[src/rtl/seg7_scan_driver.sv]
// Multiplexed 7-segment display driver with hex decode, decimal points, per-digit
// blank/blink, a fixed per-digit dwell and a per-dwell PWM brightness duty.
//
// Ports:
//   clk          system clock, rising edge
//   rst_n        asynchronous active-low reset
//   en           display enable; when low the scan is parked at digit 0 and outputs go dark
//   luminance    brightness 0 (1/16 duty) .. 15 (full duty)
//   hexx         nibble i (hexx[4i+3:4i]) is shown on digit i
//   points       decimal point per digit
//   blank        1 = digit always dark
//   blink        1 = digit dark during the blink-off phase
//   segments     {a,b,c,d,e,f,g,dp}, registered, polarity applied
//   digits       one-hot digit select, registered, polarity applied
//   frame_start  one-clock pulse coincident with digit 0 starting its dwell
module seg7_scan_driver #(
  parameter int unsigned NDIGITS        = 4,
  parameter int unsigned PRESCALE_W     = 12,
  parameter int unsigned BLINK_W        = 24,
  parameter bit          SEG_ACTIVE_LOW = 1'b0,
  parameter bit          DIG_ACTIVE_LOW = 1'b0
) (
  input  logic                 clk,
  input  logic                 rst_n,
  input  logic                 en,
  input  logic [3:0]           luminance,
  input  logic [4*NDIGITS-1:0] hexx,
  input  logic [NDIGITS-1:0]   points,
  input  logic [NDIGITS-1:0]   blank,
  input  logic [NDIGITS-1:0]   blink,
  output logic [7:0]           segments,
  output logic [NDIGITS-1:0]   digits,
  output logic                 frame_start
);

  localparam int unsigned IDX_W = (NDIGITS > 1) ? $clog2(NDIGITS) : 1;
  localparam logic [IDX_W-1:0] LAST_IDX = IDX_W'(NDIGITS - 1);

  localparam logic [7:0]         SEG_IDLE = {8{SEG_ACTIVE_LOW}};
  localparam logic [NDIGITS-1:0] DIG_IDLE = {NDIGITS{DIG_ACTIVE_LOW}};

  // Scan state
  logic [PRESCALE_W-1:0] pc_q, pc_d;
  logic [IDX_W-1:0]      idx_q, idx_d;
  logic [BLINK_W-1:0]    bc_q, bc_d;

  // Per-frame snapshot of the display inputs
  logic [4*NDIGITS-1:0] hexx_q;
  logic [NDIGITS-1:0]   points_q, blank_q, blink_q;
  logic [3:0]           lum_q;

  // Registered outputs, already in pin polarity
  logic [7:0]         segments_q, segments_d;
  logic [NDIGITS-1:0] digits_q, digits_d;
  logic               frame_start_q, frame_start_d;

  logic frame_tick;
  assign frame_tick = (idx_q == '0) && (pc_q == '0);

  // On the frame-boundary clock the snapshot register is being loaded this very edge, so the
  // output path looks straight at the inputs; otherwise digit 0's first clock would show the
  // previous frame's values.
  logic [4*NDIGITS-1:0] hexx_eff;
  logic [NDIGITS-1:0]   points_eff, blank_eff, blink_eff;
  logic [3:0]           lum_eff;

  always_comb begin
    hexx_eff   = frame_tick ? hexx      : hexx_q;
    points_eff = frame_tick ? points    : points_q;
    blank_eff  = frame_tick ? blank     : blank_q;
    blink_eff  = frame_tick ? blink     : blink_q;
    lum_eff    = frame_tick ? luminance : lum_q;
  end

  // Counters: pc/idx parked at zero while disabled, bc free-running
  always_comb begin
    pc_d  = pc_q;
    idx_d = idx_q;
    bc_d  = bc_q + BLINK_W'(1);
    if (en) begin
      pc_d = pc_q + PRESCALE_W'(1);
      if (pc_q == '1) begin
        idx_d = (idx_q == LAST_IDX) ? '0 : idx_q + IDX_W'(1);
      end
    end else begin
      pc_d  = '0;
      idx_d = '0;
    end
  end

  logic [3:0] nibble;
  logic [6:0] dec;
  logic       duty_on;
  logic       lit;

  assign nibble = hexx_eff[{idx_q, 2'b00} +: 4];

  always_comb begin
    case (nibble)
      4'h0:    dec = 7'h7E;
      4'h1:    dec = 7'h30;
      4'h2:    dec = 7'h6D;
      4'h3:    dec = 7'h79;
      4'h4:    dec = 7'h33;
      4'h5:    dec = 7'h5B;
      4'h6:    dec = 7'h5F;
      4'h7:    dec = 7'h70;
      4'h8:    dec = 7'h7F;
      4'h9:    dec = 7'h7B;
      4'hA:    dec = 7'h77;
      4'hB:    dec = 7'h1F;
      4'hC:    dec = 7'h4E;
      4'hD:    dec = 7'h3D;
      4'hE:    dec = 7'h4F;
      default: dec = 7'h47;
    endcase
  end

  // PWM: the top four dwell-counter bits sweep 0..15 once per dwell
  assign duty_on = (pc_q[PRESCALE_W-1 -: 4] <= lum_eff);

  assign lit = en & duty_on & ~blank_eff[idx_q] & ~(blink_eff[idx_q] & bc_q[BLINK_W-1]);

  always_comb begin
    segments_d    = SEG_IDLE;
    digits_d      = DIG_IDLE;
    frame_start_d = en & frame_tick;
    if (lit) begin
      segments_d = {dec, points_eff[idx_q]} ^ SEG_IDLE;
      digits_d   = (NDIGITS'(1) << idx_q) ^ DIG_IDLE;
    end
  end

  always_ff @(posedge clk or negedge rst_n) begin
    if (!rst_n) begin
      pc_q          <= '0;
      idx_q         <= '0;
      bc_q          <= '0;
      hexx_q        <= '0;
      points_q      <= '0;
      blank_q       <= '0;
      blink_q       <= '0;
      lum_q         <= '0;
      segments_q    <= SEG_IDLE;
      digits_q      <= DIG_IDLE;
      frame_start_q <= 1'b0;
    end else begin
      pc_q          <= pc_d;
      idx_q         <= idx_d;
      bc_q          <= bc_d;
      if (frame_tick) begin
        hexx_q   <= hexx;
        points_q <= points;
        blank_q  <= blank;
        blink_q  <= blink;
        lum_q    <= luminance;
      end
      segments_q    <= segments_d;
      digits_q      <= digits_d;
      frame_start_q <= frame_start_d;
    end
  end

  assign segments    = segments_q;
  assign digits      = digits_q;
  assign frame_start = frame_start_q;

endmodule
[config.mk]
export PLATFORM = asap7
export DESIGN_NAME = seg7_scan_driver
export DESIGN_NICKNAME = d
export VERILOG_FILES = /design/src/rtl/seg7_scan_driver.sv
export SDC_FILE = /design/constraint.sdc
export NUM_CORES = 1
export LEC_CHECK = 0
export BUFFER_PORTS_ARGS = -buffer_cell BUFx2_ASAP7_75t_R
export CAP_MARGIN = 20
export CORE_MARGIN = 1
export CORE_UTILIZATION = 59
export CORNER = TC
export DETAILED_ROUTE_END_ITERATION = 16
export GPL_TIMING_DRIVEN = 0
export PLACE_DENSITY = 0.82
export SYNTH_ARGS = -nofsm -noshare
export SYNTH_HDL_FRONTEND = slang
export SYNTH_SLANG_ARGS = --single-unit
[constraint.sdc]
# times in ps, capacitances in fF
create_clock -name clk -period 530 [get_ports clk]
set_input_delay 106 -clock clk [delete_from_list [all_inputs] [get_ports clk]]
set_output_delay 106 -clock clk [all_outputs]
set_load 2 [all_outputs]
==> out/qor.txt, run 1 <==
number of distinct library cells after synthesis: 25
Post-CTS Setup Repair Bufs: 0
setup TNS: 0 ps
endpoints failing setup: 0
Total Power: 344 uW
DRT M2 WL: 352 um
Cells after DPL: 551
final worst slack: 9.06 ps
largest net degree at the start of global routing: 47
Via density: 6.33
wire per inst: 1.66 um
pre-CTS WS: 21.1 ps
CTS tree: done
share of layout cells above drive strength 1: 34.4%
clock sinks: 83
WL final: 941 um
Worst Path Required: 579 ps
Ant. Diodes: 0
Leak: 0.0448 uW
uppermost layer routed: M5
min Tclk post-route: 521 ps
I/O pin count: 48
worst-skew pair later-pin latency: 66 ps
Crit Path Max Fanout: 5
Buffers on Ports: 47
DR WL M3: 460 um
residual DRC count: 0
gr usage total: 8.67%
Final Skew: 6.86 ps
Critical Path End Type: flip-flop
Num CTS Buffers: 9
Layout Cells excl Fill: 567
chip height: 11.8 um
Power per Cell Area: 5110 nW/um2
Mapped Cells: 351
RePlAce Congestion: 0.533
peak supply drop: 1740 uV
vias in the first global route: 3373
FMAX: 1.92 GHz
clk slew on worst S/H paths: 40 ps
Setup Crit Path Kind: reg -> reg
register area share after synthesis: 55.5%
first-pass GRT wire length: 1540 um
drt first-iter violations: 118
H-tree depth: 3
worst slew pin tran: 128 ps
max-cap violations: 0
RSZ-0062 raised after global routing: no
hold_ws: 42.9 ps
Die X: 11.8 um
final hold vios: 0
final cycle utilization of the critical path: 98.3%
DR WL M4: 95 um
Syn Std Cell Area: 56.6 um2
hold buffer count at cts: 0
ANT nets after route: 0
area added between synthesis and finish: 19.0%
post_cts resized: 0
Setup crit start kind: flip-flop
Max-Slew Margin vs Limit: 60.1%
Filler Cell Count: 479
Starting Density: 61.7%
Final Max Slew Viols: 0
#FFs+latches synth: 83
syn_area_per_cell: 0.161 um2
FP Rows: 35
# nets final: 527
commonest non-fill, non-tap cells in the layout: DFFASRHQNx1, TIEHIx1, BUFx2, INVx1, AND2x2
Clock Path Buffers: 2
hold crit path type: in -> async
Clock Tree Root: BUFx2
total grt overflow: 0
dpl hpwl: 719 um
die area: 139 um2
drt pass-1 iters: 4
CP arrival: 570 ps
core region area: 91.9 um2
Syn. warnings: 1
Via Count: 3590
status: finished clean
## path summary, 6_finish.rpt
kind                            cells after the start         end  slack (ps)      from
worst max-delay path                                8    bc_q[23]           9   bc_q[0]
worst min register to register                      0     bc_q[0]          61   bc_q[0]
min in group clk                                    2  hexx_q[14]          53  hexx[14]
worst max register to register                      8    bc_q[23]           9   bc_q[0]
worst min-delay path                                1     bc_q[3]          43     rst_n
max in group asynchronous                           2   digits[3]         384     rst_n
## layout make-up
cell class / count / area, um2 / share of cell area [%]
clock inverter: 4 / 0.306 / 0.454
multi-input combinational: 222 / 22.8 / 33.8
sequential: 83 / 31.5 / 46.7
buffer: 12 / 0.875 / 1.30
tie: 83 / 3.63 / 5.38
clock buffer: 12 / 0.977 / 1.45
inverter: 33 / 1.44 / 2.14
timing repair buffer: 48 / 3.88 / 5.75
tap: 70 / 2.04 / 3.03
## Yosys cell counts
library cell	count	share of area (%)
AND2x2	26	4.0
AND3x1	13	2.0
AND4x1	7	1.3
AO21x1	20	3.1
AO221x1	3	0.77
AO222x2	5	1.5
AO32x1	1	0.21
AOI211x1	1	0.31
AOI21x1	3	0.62
BUFx2	12	1.5
DFFASRHQNx1	83	56
INVx1	33	2.5
MAJx2	1	0.23
NAND2x1	25	3.9
NOR2x1	12	1.9
OA211x2	5	1.0
OA21x2	20	3.6
OAI21x1	13	2.7
OR2x2	18	2.8
OR3x1	21	3.2
OR4x1	5	0.90
OR5x1	3	0.62
TIEHIx1	1	0.077
XNOR2x2	3	0.85
XOR2x2	17	4.8
## kinds of logic (layout without fill, tap and decap cells)
logic type / Yosys count / after routing / synth area share (%)
AND/OR/NAND/NOR: 130 / 130 / 20.5
other: 1 / 83 / 0.0772
AO/OA/AOI/OAI: 71 / 71 / 13.8
flip-flops: 83 / 83 / 55.5
adder cells (fa/ha/maj): 1 / 1 / 0.232
buffers and inverters: 45 / 109 / 4.09
XOR/XNOR: 20 / 20 / 5.66
## metal layers
layer	up-vias	track usage, %
M7	-	0
M6	0	0
M5	0	3.31
M4	30	2.65
M3	201	17.3
M2	1982	19.6
M1	1377	-
## registers in the layout, summed over array words and instances, names as in the netlist, 4 cells and up
signal    count
bc_q         24
segments      8
lum_q         4
blank_q       4
hexx_q       16
pc_q         12
digits        4
blink_q       4
points_q      4
## where the power goes
part | total (uW) | internal, uW | switching, uW
Combinational | 89.2 | 42.6 | 46.5
Clock | 91.9 | 30.2 | 61.7
Sequential | 163 | 153 | 9.98
## stage by stage
step                      cell area [um2]  util, %
after floorplan                      60.2        -
after global placement               65.7     71.5
after detailed placement             66.1     72.0
after CTS                            67.4     73.4
after global routing                 67.4     73.4
final                                67.4     73.4
## critical path: stages, from the launching register on
cell,delay [ps]
DFFASRHQNx1,83
OR5x1,68
OR5x1,66
OR5x1,66
OR4x1,56
OR4x1,56
OR4x1,48
OR2x2,27
XOR2x2,32
Note: power is estimated with default switching activity, not from simulation.
==> run 2, diff against run 1 <==
- ABC_AREA: default -> 1
- CORE_UTILIZATION: 59 -> 60
==> run 2 against run 1 <==
Net effect:
- critical path type unchanged
- maximum frequency increased by 20%
- clock skew grew 0.64 ps
- non-clock buffer count is 2 lower
- hold slack lost 4.0 ps
- design area rose by 13%
- synthesized cell count is 24% higher
- register-to-register slack gained 89 ps
- clock power up 6.1%
- worst setup slack gained 89 ps
==> out/qor.txt, run 2 <==
Leak: 0.0489 uW
Yosys top cell by area: DFFASRHQNx1
RePlAce Congestion: 0.548
Via Count: 4076
count leader, synth: DFFASRHQNx1
slowest CP cell: DFFASRHQNx1
dpl hpwl: 839 um
Starting Density: 61.4%
largest registers: bc_q x24, hexx_q x16, pc_q x12
Final Skew: 7.50 ps
drt first-iter violations: 78
Syn. warnings: 1
setup TNS: 0 ps
pre-CTS WS: 106 ps
Reg with most FFs: bc_q
Final Max Slew Viols: 0
Main synth FF type: DFFASRHQNx1
worst slew pin tran: 132 ps
endpoints failing setup: 0
drt pass-1 iters: 3
Ant. Diodes: 0
Mapped Cells: 436
area added between synthesis and finish: 16.9%
reg-to-reg endpoint: segments[2]
FMAX: 2.31 GHz
I/O pin count: 48
first-pass GRT wire length: 1820 um
clk slew on worst S/H paths: 44 ps
peak supply drop: 2510 uV
Largest stage delay, worst path: 94 ps
final worst slack: 97.6 ps
Clock Path Buffers: 2
commonest non-fill, non-tap cells in the layout: DFFASRHQNx1, TIEHIx1, BUFx2, INVx1, NOR2x1
final hold vios: 0
residual DRC count: 0
reg2reg setup slack: 98 ps
gr usage total: 9.26%
Via density: 6.19
hold buffer count at cts: 0
Critical Path End Type: flip-flop
total grt overflow: 0
Worst path depth: 12
Setup crit start kind: flip-flop
RSZ-0062 raised after global routing: no
die area: 155 um2
Die X: 12.4 um
Crit path max-delay family: simple AND/OR/NAND/NOR gates
Commonest cells post-synth: DFFASRHQNx1, INVx1, NOR2x1
FP Rows: 38
Max-Slew Margin vs Limit: 58.7%
Worst Path Buf+Inv: 2
min Tclk post-route: 432 ps
max-cap violations: 0
Synth area leaders: DFFASRHQNx1, NOR2x1, NAND2x1, AO21x1, XOR2x2
Clock Tree Root: BUFx2
Num CTS Buffers: 9
CP most frequent cell: OAI21x1
Buffers on Ports: 47
CP arrival: 481 ps
chip height: 12.4 um
Setup Crit Path Kind: reg -> reg
Worst Path Required: 579 ps
Filler Cell Count: 557
Worst Reg-to-Reg Cells: 12
status: finished clean
number of distinct library cells after synthesis: 31
CTS tree: done
post_cts resized: 0
Layout Cells excl Fill: 658
final cycle utilization of the critical path: 81.6%
syn_area_per_cell: 0.150 um2
clock sinks: 83
register area share after synthesis: 48.2%
ANT nets after route: 0
share of layout cells above drive strength 1: 22.7%
largest net degree at the start of global routing: 47
WL final: 1090 um
Post-Route Utilization: 71.8%
CP cell instances: NAND2x2, NOR2x2, NAND2x2, NOR2x2, BUFx3, NOR2x1, OAI21x1, NAND3x1, OAI21x1, INVx1, OAI21x1, AOI21x1
hold crit path type: in -> async
Cells after DPL: 642
vias in the first global route: 4025
H-tree depth: 3
Crit Path Max Fanout: 10
worst r2r src: idx_q[1]
Power per Cell Area: 4840 nW/um2
post-synth top area share: 48.2%
wire per inst: 1.66 um
worst-skew pair later-pin latency: 69 ps
Post-CTS Setup Repair Bufs: 0
Async S/R FF share, synth: 100%
hold_ws: 38.9 ps
#FFs+latches synth: 83
core region area: 106 um2
Syn Std Cell Area: 65.3 um2
number of flip-flops under the largest register name: 24
# nets final: 612
run 2: cell types whose count changed after synthesis, moves of 9 or more:
| cell | previous run | this run |
|---|---|---|
| AO21x1 | 20 | 35 |
| NOR3x1 | 0 | 9 |
| AOI21x1 | 3 | 20 |
| OAI21x1 | 13 | 26 |
| OR3x1 | 21 | 4 |
| NOR2x2 | 0 | 9 |
| NOR2x1 | 12 | 60 |
| AND2x2 | 26 | 15 |
| OA21x2 | 20 | 2 |
| OR2x2 | 18 | 2 |
| NAND2x1 | 25 | 44 |
| INVx1 | 33 | 60 |
run 2: worst register-to-register path, stage delays in order, from the launching register on:
cell,delay [ps]
DFFASRHQNx1,94
NAND2x2,40
NOR2x2,19
NAND2x2,34
NOR2x2,25
BUFx3,33
NOR2x1,21
OAI21x1,16
NAND3x1,44
OAI21x1,35
INVx1,25
OAI21x1,14
AOI21x1,14
run 2: power by group:
part	internal, uW	switching, uW	total (uW)
clock	30.3	67.3	97.5
sequential	151	9.44	160
combinational	42.9	69.0	112
run 2: routing by layer:
metal | GRT usage [%] | up-vias | wire length (um)
M5 | 3.32 | 0 | 40
M6 | 0 | 0 | 0
M3 | 19.1 | 192 | 576
M4 | 2.24 | 43 | 90
M1 | - | 1582 | -
M2 | 20.8 | 2259 | 384
M7 | 0 | - | 0
run 2: cell type report:
class / instances / area (um2) / area share, %
Inverter: 61 / 2.68 / 3.51
Timing Repair Buffer: 48 / 3.88 / 5.08
Tap cell: 76 / 2.22 / 2.90
Buffer: 10 / 1.27 / 1.66
Tie cell: 83 / 3.63 / 4.75
Multi-Input combinational cell: 281 / 29.9 / 39.1
Clock inverter: 5 / 0.452 / 0.592
Clock buffer: 11 / 0.904 / 1.18
Sequential cell: 83 / 31.5 / 41.2
run 2: kinds of logic after synthesis:
group / after synthesis / share of synthesized area [%]
other: 1 / 0.0669
AOI/OAI and AO/OA: 93 / 15.5
and+or+nand+nor: 169 / 25.6
DFF: 83 / 48.2
buffers and inverters: 71 / 6.05
xor gates and xnor gates: 19 / 4.66
run 2: worst max-delay path by stage:
stage | from | end | slack, ps
finish | idx_q[1] | segments[2] | 98
detailed placement | idx_q[1] | segments[2] | 106
floorplan | idx_q[1] | segments[2] | 146
CTS | idx_q[1] | segments[2] | 100
global route | idx_q[1] | segments[2] | 76
global placement | idx_q[1] | segments[2] | 114
run 2: stage by stage:
| step | total power (uW) | cell area, um2 |
|---|---|---|
| after global placement | 274 | 74.6 |
| after CTS | 371 | 76.4 |
| after detailed placement | 277 | 75.0 |
| after global routing | 383 | 76.4 |
| after floorplan | 254 | 68.9 |
| final | 370 | 76.4 |
